## src/rtl/change_dispenser.sv

```systemverilog
// Pays change as 500/100 coins, one eject request at a time, each closed by a coin_ack pulse from the hopper.
// start -> SELECT next cycle -> eject or done two cycles after start; a missing ack faults after ACK_TIMEOUT cycles.
module change_dispenser #(
  parameter int AMT_W        = 4,
  parameter int INV_W        = 6,
  parameter int INV_500_INIT = 10,
  parameter int INV_100_INIT = 20,
  parameter int ACK_TIMEOUT  = 1000
) (
  input  logic             clk,
  input  logic             reset_n,
  input  logic             start,
  input  logic [AMT_W-1:0] amount,
  input  logic             coin_ack,
  input  logic             refill,
  output logic             eject_500,
  output logic             eject_100,
  output logic             busy,
  output logic             done,
  output logic             fault,
  output logic [AMT_W-1:0] remaining,
  output logic [INV_W-1:0] inv_500,
  output logic [INV_W-1:0] inv_100
);

  localparam int CNT_W = (ACK_TIMEOUT > 1) ? $clog2(ACK_TIMEOUT) : 1;

  localparam logic [INV_W-1:0] INV_500_RST = INV_W'(INV_500_INIT);
  localparam logic [INV_W-1:0] INV_100_RST = INV_W'(INV_100_INIT);
  localparam logic [CNT_W-1:0] CNT_LAST    = CNT_W'(ACK_TIMEOUT - 1);
  localparam logic [AMT_W-1:0] VAL_500     = AMT_W'(5);
  localparam logic [AMT_W-1:0] VAL_100     = AMT_W'(1);

  typedef enum logic [2:0] {
    S_IDLE,
    S_SELECT,
    S_EJECT,
    S_DONE,
    S_FAULT
  } state_t;

  state_t           state;
  state_t           state_nxt;
  logic [CNT_W-1:0] ack_cnt;
  logic [CNT_W-1:0] ack_cnt_nxt;

  logic             eject_500_nxt;
  logic             eject_100_nxt;
  logic             busy_nxt;
  logic             done_nxt;
  logic             fault_nxt;
  logic [AMT_W-1:0] remaining_nxt;
  logic [INV_W-1:0] inv_500_nxt;
  logic [INV_W-1:0] inv_100_nxt;

  logic             can_pay_500;
  logic             can_pay_100;
  logic             timeout_hit;

  // Greedy selection: a 500 coin whenever it fits and one is in stock.
  assign can_pay_500 = (remaining >= VAL_500) && (inv_500 != '0);
  assign can_pay_100 = (inv_100 != '0);
  assign timeout_hit = (ack_cnt == CNT_LAST);

  always_ff @(posedge clk or negedge reset_n) begin
    if (!reset_n) begin
      state     <= S_IDLE;
      ack_cnt   <= '0;
      eject_500 <= 1'b0;
      eject_100 <= 1'b0;
      busy      <= 1'b0;
      done      <= 1'b0;
      fault     <= 1'b0;
      remaining <= '0;
      inv_500   <= INV_500_RST;
      inv_100   <= INV_100_RST;
    end else begin
      state     <= state_nxt;
      ack_cnt   <= ack_cnt_nxt;
      eject_500 <= eject_500_nxt;
      eject_100 <= eject_100_nxt;
      busy      <= busy_nxt;
      done      <= done_nxt;
      fault     <= fault_nxt;
      remaining <= remaining_nxt;
      inv_500   <= inv_500_nxt;
      inv_100   <= inv_100_nxt;
    end
  end

  always_comb begin
    state_nxt     = state;
    ack_cnt_nxt   = ack_cnt;
    eject_500_nxt = 1'b0;
    eject_100_nxt = 1'b0;
    busy_nxt      = busy;
    done_nxt      = 1'b0;
    fault_nxt     = 1'b0;
    remaining_nxt = remaining;
    inv_500_nxt   = inv_500;
    inv_100_nxt   = inv_100;

    case (state)
      S_IDLE: begin
        busy_nxt = 1'b0;
        if (refill) begin
          inv_500_nxt = INV_500_RST;
          inv_100_nxt = INV_100_RST;
        end
        if (start) begin
          remaining_nxt = amount;
          busy_nxt      = 1'b1;
          state_nxt     = S_SELECT;
        end
      end

      S_SELECT: begin
        busy_nxt    = 1'b1;
        ack_cnt_nxt = '0;
        if (remaining == '0) begin
          // busy falls together with the done pulse.
          busy_nxt  = 1'b0;
          done_nxt  = 1'b1;
          state_nxt = S_DONE;
        end else if (can_pay_500) begin
          eject_500_nxt = 1'b1;
          state_nxt     = S_EJECT;
        end else if (can_pay_100) begin
          eject_100_nxt = 1'b1;
          state_nxt     = S_EJECT;
        end else begin
          fault_nxt = 1'b1;
          state_nxt = S_FAULT;
        end
      end

      S_EJECT: begin
        eject_500_nxt = eject_500;
        eject_100_nxt = eject_100;
        if (coin_ack) begin
          // An ack arriving on the last timeout cycle still counts as paid.
          eject_500_nxt = 1'b0;
          eject_100_nxt = 1'b0;
          state_nxt     = S_SELECT;
          if (eject_500) begin
            if (remaining >= VAL_500) remaining_nxt = remaining - VAL_500;
            if (inv_500 != '0)        inv_500_nxt   = inv_500 - 1'b1;
          end else begin
            if (remaining != '0)      remaining_nxt = remaining - VAL_100;
            if (inv_100 != '0)        inv_100_nxt   = inv_100 - 1'b1;
          end
        end else if (timeout_hit) begin
          eject_500_nxt = 1'b0;
          eject_100_nxt = 1'b0;
          fault_nxt     = 1'b1;
          state_nxt     = S_FAULT;
        end else begin
          ack_cnt_nxt = ack_cnt + 1'b1;
        end
      end

      S_DONE: begin
        busy_nxt  = 1'b0;
        state_nxt = S_IDLE;
      end

      S_FAULT: begin
        busy_nxt  = 1'b1;
        fault_nxt = 1'b1;
        if (refill) begin
          inv_500_nxt = INV_500_RST;
          inv_100_nxt = INV_100_RST;
          fault_nxt   = 1'b0;
          state_nxt   = S_SELECT;
        end
      end

      default: begin
        busy_nxt  = 1'b0;
        state_nxt = S_IDLE;
      end
    endcase
  end

  // The hopper must never see both solenoids energised.
  assert property (@(posedge clk) disable iff (!reset_n) !(eject_500 && eject_100));
  assert property (@(posedge clk) disable iff (!reset_n) !(done && busy));

endmodule

```

## config.mk

```make
export PLATFORM = ihp-sg13g2
export DESIGN_NAME = change_dispenser
export DESIGN_NICKNAME = d
export VERILOG_FILES = /design/src/rtl/change_dispenser.sv
export SDC_FILE = /design/constraint.sdc
export NUM_CORES = 1
export LEC_CHECK = 0
export BUFFER_PORTS_ARGS = -buffer_cell sg13g2_buf_2
export CAP_MARGIN = 40
export CORE_MARGIN = 25
export CORE_UTILIZATION = 45
export DETAILED_ROUTE_END_ITERATION = 10
export PLACE_DENSITY = 0.77
export SYNTH_ARGS = -nofsm -noshare
export SYNTH_HDL_FRONTEND = slang
export SYNTH_SLANG_ARGS = --single-unit
```

## constraint.sdc

```tcl
create_clock -name clk -period 1.3 [get_ports clk]
set_clock_uncertainty 0.1 [all_clocks]
set_input_delay 0.13 -clock clk [delete_from_list [all_inputs] [get_ports clk]]
set_output_delay 0.13 -clock clk [all_outputs]
set_load 0.03 [all_outputs]
```

# After elaboration in Yosys (flattened, before gate mapping)

Index checks and enable logic that the tools add are counted.

$add $sub $neg: 5
Order comparisons: 1
Eq/ne operators: 17
Muxes and demuxes: 48
Reductions and logical operators: 15

Operators with widths:

| operator              | count |
|---|---|
| $mux 6                | 8 |
| $pmux 6 s2            | 2 |
| $mux 3                | 7 |
| $mux 10               | 2 |
| $mux 4                | 5 |
| $pmux 10 s2           | 1 |
| $ne 2x2->1 const B    | 9 |
| $mux 1                | 17 |
| $reduce_and 5->1      | 3 |
| $pmux 3 s4            | 1 |
| $reduce_bool 6->1     | 2 |
| $sub 6x1->6 const B   | 2 |
| $add 10x1->10 const B | 1 |
| $eq 10x10->1 const B  | 1 |
| $ne 3x3->1 const B    | 3 |
| $pmux 4 s2            | 1 |
| $reduce_and 3->1      | 2 |
| $reduce_bool 2->1     | 3 |
| $ge 4x3->1 const B    | 1 |
| $logic_not 4->1       | 1 |
| $pmux 1 s2            | 2 |
| $pmux 1 s4            | 1 |
| $reduce_bool 4->1     | 1 |
| $sub 4x1->4 const B   | 1 |
| 9 further kinds       | 9 |

Flip-flop bits (word level): 34
Logic and storage cells: 96

# Logic depth before layout (Yosys ltp)

Gate-level depths: netlist of run 1.

Depth in word-level cells: 5
Gate-level depth with buffers: 7
Mapped depth without buffers: 5

# Worst setup path before layout of run 1

Ideal clock, no wire load.

Path kind: register -> register
Start point: register state[1]
End point: register ack_cnt[8]
Setup time: 0.120 ns
Data arrival time: 0.931 ns
Data required time: 1.080 ns
Slack: 0.149 ns
Stages on the path, launching flop included: 7
Period minus slack after synthesis: 1.151 ns
Path through: dfrbpq_1 -> buf_16 -> nand2b_2 -> nor4_2 -> nand4_1 -> xor2_1 -> nor2_2

Word-level cells in the longest chain between the ends: 3
Elaborated cells between the ends (all ways): 7

RTL lines:

| element                                                   | RTL line | source |
|---|---|---|
| from (decl)                                               | 42       | `state_t state;` |
| from (signal assigned)                                    | 78       | `state <= state_nxt;` |
| $eq 3x2->1 or $eq 3x1->1 (tied branches)                  | 103      | `case (state)` |
| $ne 2x2->1 (no line) or $reduce_bool 2->1 (tied branches) | -        |  |
| $reduce_and 3->1 (no line)                                | -        |  |
| to (signal assigned)                                      | 79       | `ack_cnt <= ack_cnt_nxt;` |
| to (decl)                                                 | 44       | `logic [CNT_W-1:0] ack_cnt;` |

Several ways; a longest one is shown, not always the timed one.
A chain may end at the register's enable or synchronous reset.

# Worst setup path in the final report of run 1

Start point: register ack_cnt[0]
End point: register ack_cnt[8]

Word-level cells in the longest chain between the ends: 4
Elaborated cells between the ends (all ways): 7

RTL lines:

| element       | RTL line | source |
|---|---|---|
| $add 10x1->10 | 158      | `ack_cnt_nxt = ack_cnt + 1'b1;` |
| $mux 10       | 152      | `end else if (timeout_hit) begin` |
| $mux 10       | 140      | `if (coin_ack) begin` |
| $pmux 10 s2   | 103      |  |

Several ways; a longest one is shown, not always the timed one. The select of a mux whose other input is x is not followed.

==> flow_metrics.tcl, run 1 <==
set metrics [dict create \
    ff_latch_area_mm2 0.00167 \
    first_global_vias 1747 \
    drt-pass1-iter-count 4 \
    max_freq_mhz 810 \
    slew_headroom_pct 88.3 \
    yosysTopAreaCell "dfrbpq_1" \
    fin_crit_sh_pct 94.9 \
    worst_pin_slew_ns 0.293 \
    worstSetupEndpointType "register" \
    slowest_stage "nor4_2" \
    hold_ws_ns 0.0244 \
    start_kind "register" \
    metal3_length_um 2860 \
    use_metal3_pct 7.95 \
    synth_cell_types 29 \
    metal4_length_um 239 \
    die_area_mm2 0.0188 \
    viasPerCell 6.07 \
    power.total_mw 3.87 \
    fin_cells 283 \
    synth.avg_cell_area_um2 15.5 \
    synth_nets 229 \
    status "finished, final reports clean" \
    grt_max_degree 9 \
    p_leak_nw 216 \
    crit_family "simple AND/OR/NAND/NOR gates" \
    area_growth_pct 16.3 \
    multi_input_area_mm2 0.00159 \
    die_w_um 137 \
    grt_pass1_wl_um 10900 \
    finalMaxSlewViolations 0 \
    antenna_cells 0 \
    synth.top_cell.area_share_pct 48.8 \
    top_usage_layer "Metal2" \
    finalSetupTns_ns 0 \
    p_per_area_mw_per_mm2 974 \
    io_pins 30 \
    placed_cells 265 \
    synth_common_cells "dfrbpq_1 (34), o21ai_1 (33), inv_1 (19), nand2_1 (19), nor2_1 (17)" \
    wl_per_cell_um 23.9 \
    yosysSeqAreaShare_pct 48.8 \
    syn_area_mm2 0.00341 \
    die_h_um 137 \
    rows 22 \
    gp_congestion 0.464 \
    finalSetupViolations 0 \
    netlist_instances 220 \
    hpwl_um 5190 \
    io_buffer_count 29 \
    ant_nets 0 \
    cts.path.max_buffers 2 \
    h-tree-depth 3 \
    drtIter0Drc 112 \
    max-cap-violations 0 \
    grt_use_metal4_pct 0.212 \
    critical_path.max_fanout 7 \
    yosys-top-cells-area "dfrbpq_1 (49%), o21ai_1 (8.8%), nand2_1 (4.0%)" \
    final_core_util_pct 55.3 \
    drive_gt1_share_pct 18.7 \
    clock-sinks 34 \
    cts_root_buf "buf_4" \
    ys_seq_elements 34 \
    clk_pin_slew_ns 0.04 \
    crit_path_frequent_cell "nand4_1" \
    numCtsBuffers 9 \
    tritoncts "done" \
    num-fill-cells 418 \
    core-area_mm2 0.00719 \
    hold_class "primary input to register" \
    cp.arrival_ns 1.24 \
    min_period_ns 1.23 \
    worst-path-buf-inv 0 \
    yosys_warnings 1 \
    antenna_found_initial 0 \
    drv_fanout 0 \
    wl_metal2_um 3660 \
    cp_cell_sequence "nand4_1, nor4_2, nand4_1, xor2_1, nor2_2" \
    clk_latency_ns 0.23 \
    gr-usage-metal2_pct 12.8 \
    num_vias 1718 \
    yosys.cell_count.top_type "dfrbpq_1" \
    slowest_delay_ns 0.29 \
    grt_usage_pct 5.09 \
    drt_wl_total_um 6760 \
    gr-total-overflow 0 \
    hold_viol 0 \
    crit_required_ns 1.31 \
    rsz0062_at_grt "no" \
    start_util_pct 47.5 \
    criticalPathCategory "register to register" \
    taps 0 \
    drt_drc_violations_left 0 \
    synthFlopType "dfrbpq_1" \
    vdd_drop_max_uv 6090 \
    nets 288 \
]
-- logic make-up after synthesis --
group | share of synthesized area [%]
multiplexers | 2.18
AO/OA/AOI/OAI | 15.5
buffers and inverters | 5.26
AND/OR/NAND/NOR | 25.7
XOR/XNOR | 2.55
flip-flops | 48.8
-- power by group --
group	internal, mW	switching, mW
Combinational	0.496	0.877
Clock	0.267	0.256
Sequential	1.80	0.179
-- placed cells by master, fill, tap and decap left out, types with 9 or more instances in the layout --
cell type,count
a21oi_1,13
nor2_1,17
nand2_1,19
nand2b_1,12
inv_1,25
o21ai_1,33
dfrbpq_1,30
buf_1,23
buf_2,29
buf_4,9
-- per-stage QoR --
step                      setup WS, ns  cell area, µm²
final                           0.0662            3970
after global placement           0.123            3750
after global routing           0.00234            3970
after detailed placement        0.0949            3750
after CTS                       0.0759            3930
after floorplan                  0.149            3410
-- registers in the layout, indices dropped and copies added, names as in the netlist --
signal,count
ack_cnt,10
busy,1
done,1
eject_100,1
eject_500,1
fault,1
inv_100,6
inv_500,6
remaining,4
state,3
-- worst paths after layout --
kind,startpoint,end,slack (ns),depth (start not counted)
setup / recovery,ack_cnt[0]$_DFFE_PN0P_,ack_cnt[8]$_DFFE_PN0P_,0.07,5
min in group asynchronous,reset_n,ack_cnt[2]$_DFFE_PN0P_,0.03,1
hold / removal,coin_ack,state[0]$_DFFE_PN0P_,0.02,3
max in group asynchronous,reset_n,ack_cnt[6]$_DFFE_PN0P_,0.78,2
hold reg to reg,eject_100$_DFFE_PN0P_,eject_100$_DFFE_PN0P_,0.19,2
setup reg to reg,ack_cnt[0]$_DFFE_PN0P_,ack_cnt[8]$_DFFE_PN0P_,0.07,5
-- final cells by class --
cell class | count | share of cell area (%)
Clock buffer | 9 | 3.29
Clock inverter | 6 | 0.822
Inverter | 19 | 2.60
Multi-Input combinational cell | 162 | 39.9
Sequential cell | 34 | 42.1
Timing Repair Buffer | 53 | 11.2
-- per-layer routing --
| metal | vias to the layer above | share of wire [%] |
|---|---|---|
| Metal5 | - | 0 |
| Metal4 | 0 | 3.5 |
| Metal3 | 44 | 42 |
| Metal2 | 766 | 54 |
| Metal1 | 908 | - |
-- worst reg2reg max path, stage delays in order, from the launching register on --
cell and delay, ns:
dfrbpq_2 0.20, nand4_1 0.14, nor4_2 0.29, nand4_1 0.19, xor2_1 0.14, nor2_2 0.05
-- repair_timing --
action / in CTS / in global routing
setup buffers: 0 / 2
hold endpoints to repair: 1 / 0
hold buffers: 1 / 0
resized for setup: 0 / 6
setup endpoints to repair: 0 / 4
Power figures use the tool's default switching activity.
==> run 2, diff against run 1 <==
--- a/config.mk
+++ b/config.mk
@@ -5,6 +5,7 @@
 export SDC_FILE = /design/constraint.sdc
 export NUM_CORES = 1
 export LEC_CHECK = 0
+export ABC_AREA = 1
 export BUFFER_PORTS_ARGS = -buffer_cell sg13g2_buf_2
 export CAP_MARGIN = 40
 export CORE_MARGIN = 25
==> flow_metrics.tcl, run 2 <==
set metrics [dict create \
    drive_gt1_share_pct 18.3 \
    ant_nets 0 \
    area_growth_pct 17.8 \
    synth_common_cells "nand2_1 (73), inv_1 (35), dfrbpq_1 (34), nor2_1 (27), nand3_1 (24)" \
    largest_register_ffs 10 \
    die_h_um 140 \
    num_vias 1840 \
    core-area_mm2 0.00772 \
    p_per_area_mw_per_mm2 899 \
    finalMaxSlewViolations 0 \
    synthFlopType "dfrbpq_1" \
    placed_cells 321 \
    io_pins 30 \
    finalSetupViolations 0 \
    fin_crit_sh_pct 93.1 \
    yosysSeqAreaShare_pct 46.1 \
    start_kind "register" \
    grt_usage_pct 4.76 \
    synth-compound-area-share_pct 8.53 \
    synth_comb_area_leader "simple AND/OR/NAND/NOR gates" \
    drv_fanout 0 \
    viasPerCell 5.33 \
    drt_wl_total_um 6570 \
    synth-simple-area-share_pct 36.8 \
    grt_max_degree 9 \
    hold_viol 0 \
    cp.arrival_ns 1.21 \
    p_comb_share_pct 36.2 \
    taps 0 \
    pwr-share-seq_pct 50.1 \
    rsz0062_at_grt "no" \
    synth_cell_types 21 \
    antenna_found_initial 0 \
    fin_cells 345 \
    yosysTopAreaCell "dfrbpq_1" \
    drt_drc_violations_left 0 \
    die_w_um 140 \
    criticalPathCategory "register to register" \
    cts_root_buf "buf_4" \
    clock-sinks 34 \
    largest_register "ack_cnt" \
    first_global_vias 1771 \
    vdd_drop_max_uv 8720 \
    gp_congestion 0.515 \
    numCtsBuffers 9 \
    cts.path.max_buffers 2 \
    p_clk_share_pct 13.7 \
    gr-total-overflow 0 \
    synth_nets 285 \
    gr-usage-metal2_pct 11.6 \
    synth.avg_cell_area_um2 13.1 \
    rows 23 \
    synth_mux_area_share_pct 0 \
    layout_common_cells "nand2_1 (71), inv_1 (41), dfrbpq_1 (33), buf_2 (32), nor2_1 (26)" \
    grt_pass1_wl_um 10400 \
    netlist_instances 276 \
    clk_pin_slew_ns 0.04 \
    die_area_mm2 0.0195 \
    drt-pass1-iter-count 4 \
    grt_use_metal4_pct 0 \
    p_leak_nw 230 \
    max_freq_mhz 827 \
    yosys.cell_count.top_type "nand2_1" \
    syn_area_mm2 0.00362 \
    tritoncts "done" \
    largestRegisters "ack_cnt x10, inv_100 x6, inv_500 x6" \
    use_metal3_pct 7.86 \
    antenna_cells 0 \
    start_util_pct 46.8 \
    nets 350 \
    status "finished, final reports clean" \
    drtIter0Drc 142 \
    max-cap-violations 0 \
    p_int_mw 2.53 \
    io_buffer_count 29 \
    worst_pin_slew_ns 0.227 \
    synth_xor_area_share_pct 1.20 \
    netSwitchingFraction_pct 33.8 \
    worstSetupEndpointType "register" \
    slew_headroom_pct 90.9 \
    ys_seq_elements 34 \
    wl_per_cell_um 19.0 \
    netSwitchingPower_mw 1.29 \
    hold_class "primary input to async pin" \
    crit_required_ns 1.30 \
    top_usage_layer "Metal2" \
    hpwl_um 5040 \
    yosys-top-cells-area "dfrbpq_1 (46%), nand2_1 (15%), nand3_1 (6.0%)" \
    clk_latency_ns 0.23 \
    h-tree-depth 3 \
    yosys_warnings 1 \
    synth.top_cell.area_share_pct 46.1 \
    finalSetupTns_ns 0 \
    final_common_cell "nand2_1" \
    min_period_ns 1.21 \
    r2r_slack_ns 0.09 \
    critical_path.max_fanout 8 \
]
## run 2: what timing repair did
action | in CTS | in global routing
setup buffers | 0 | 8
hold buffers | 0 | 1
resized for setup | 0 | 7
setup endpoints to repair | 0 | 16
hold endpoints to repair | 0 | 1
## run 2: layout make-up
class                           instances  area (µm²)
Clock buffer                            9         131
Timing Repair Buffer                   58         512
Sequential cell                        34        1670
Fill cell                             472        3460
Multi-Input combinational cell        200        1700
Inverter                               38         216
Clock inverter                          6        32.7
## run 2: through the flow
step	hold WS, ns	area (µm²)	worst slack, ns	power, mW	utilization (%)
2_1_floorplan	0.127	3620	0.191	2.84	-
3_3_place_gp	0.179	3990	0.0945	3.25	51.7
3_5_place_dp	0.186	3990	0.0567	3.27	51.7
4_1_cts	0.000164	4150	0.0237	3.80	53.8
5_1_grt	0.0162	4260	0.00170	4.09	55.2
6_report	0.0286	4260	0.0902	3.83	55.2
## run 2: power by group through the flow
stage,clock network (mW),registers [mW],logic [mW]
CTS,0.544,1.91,1.35
global route,0.595,1.94,1.56
detailed placement,0,1.93,1.34
floorplan,0,2.03,0.809
finish,0.526,1.92,1.39
global placement,0,1.92,1.32
## run 2: path summary, 6_finish.rpt
check | depth (start not counted) | endpoint | from
min in group clk | 3 | busy$_DFFE_PN0N_ | start
min | 1 | inv_100[3]$_DFFE_PN0P_ | reset_n
max in group asynchronous | 2 | inv_500[0]$_DFFE_PN0P_ | reset_n
max | 7 | inv_100[2]$_DFFE_PN1P_ | state[2]$_DFFE_PN0P_
min reg2reg | 2 | inv_100[5]$_DFFE_PN0P_ | inv_100[5]$_DFFE_PN0P_
max reg2reg | 7 | inv_100[2]$_DFFE_PN1P_ | state[2]$_DFFE_PN0P_
## run 2: cell families (layout without fill, tap and decap cells)
family | count (synthesis) | after routing
and+or+nand+nor | 163 | 163
buffers and inverters | 42 | 111
AOI/OAI and AO/OA | 34 | 34
DFF | 34 | 34
xor gates and xnor gates | 3 | 3
## run 2: routing by layer
metal	wire length [µm]	part of all wire, %
Metal2	3450	53
Metal3	3010	46
Metal4	110	1.7
Metal5	0	0
## run 2: worst max-delay path, stage by stage, from the launching register on
cell and delay, ns:
dfrbpq_1 0.21, nor2_2 0.13, nand2_2 0.15, buf_2 0.15, buf_2 0.11, nor3_1 0.12, nand2_1 0.07, o21ai_1 0.04
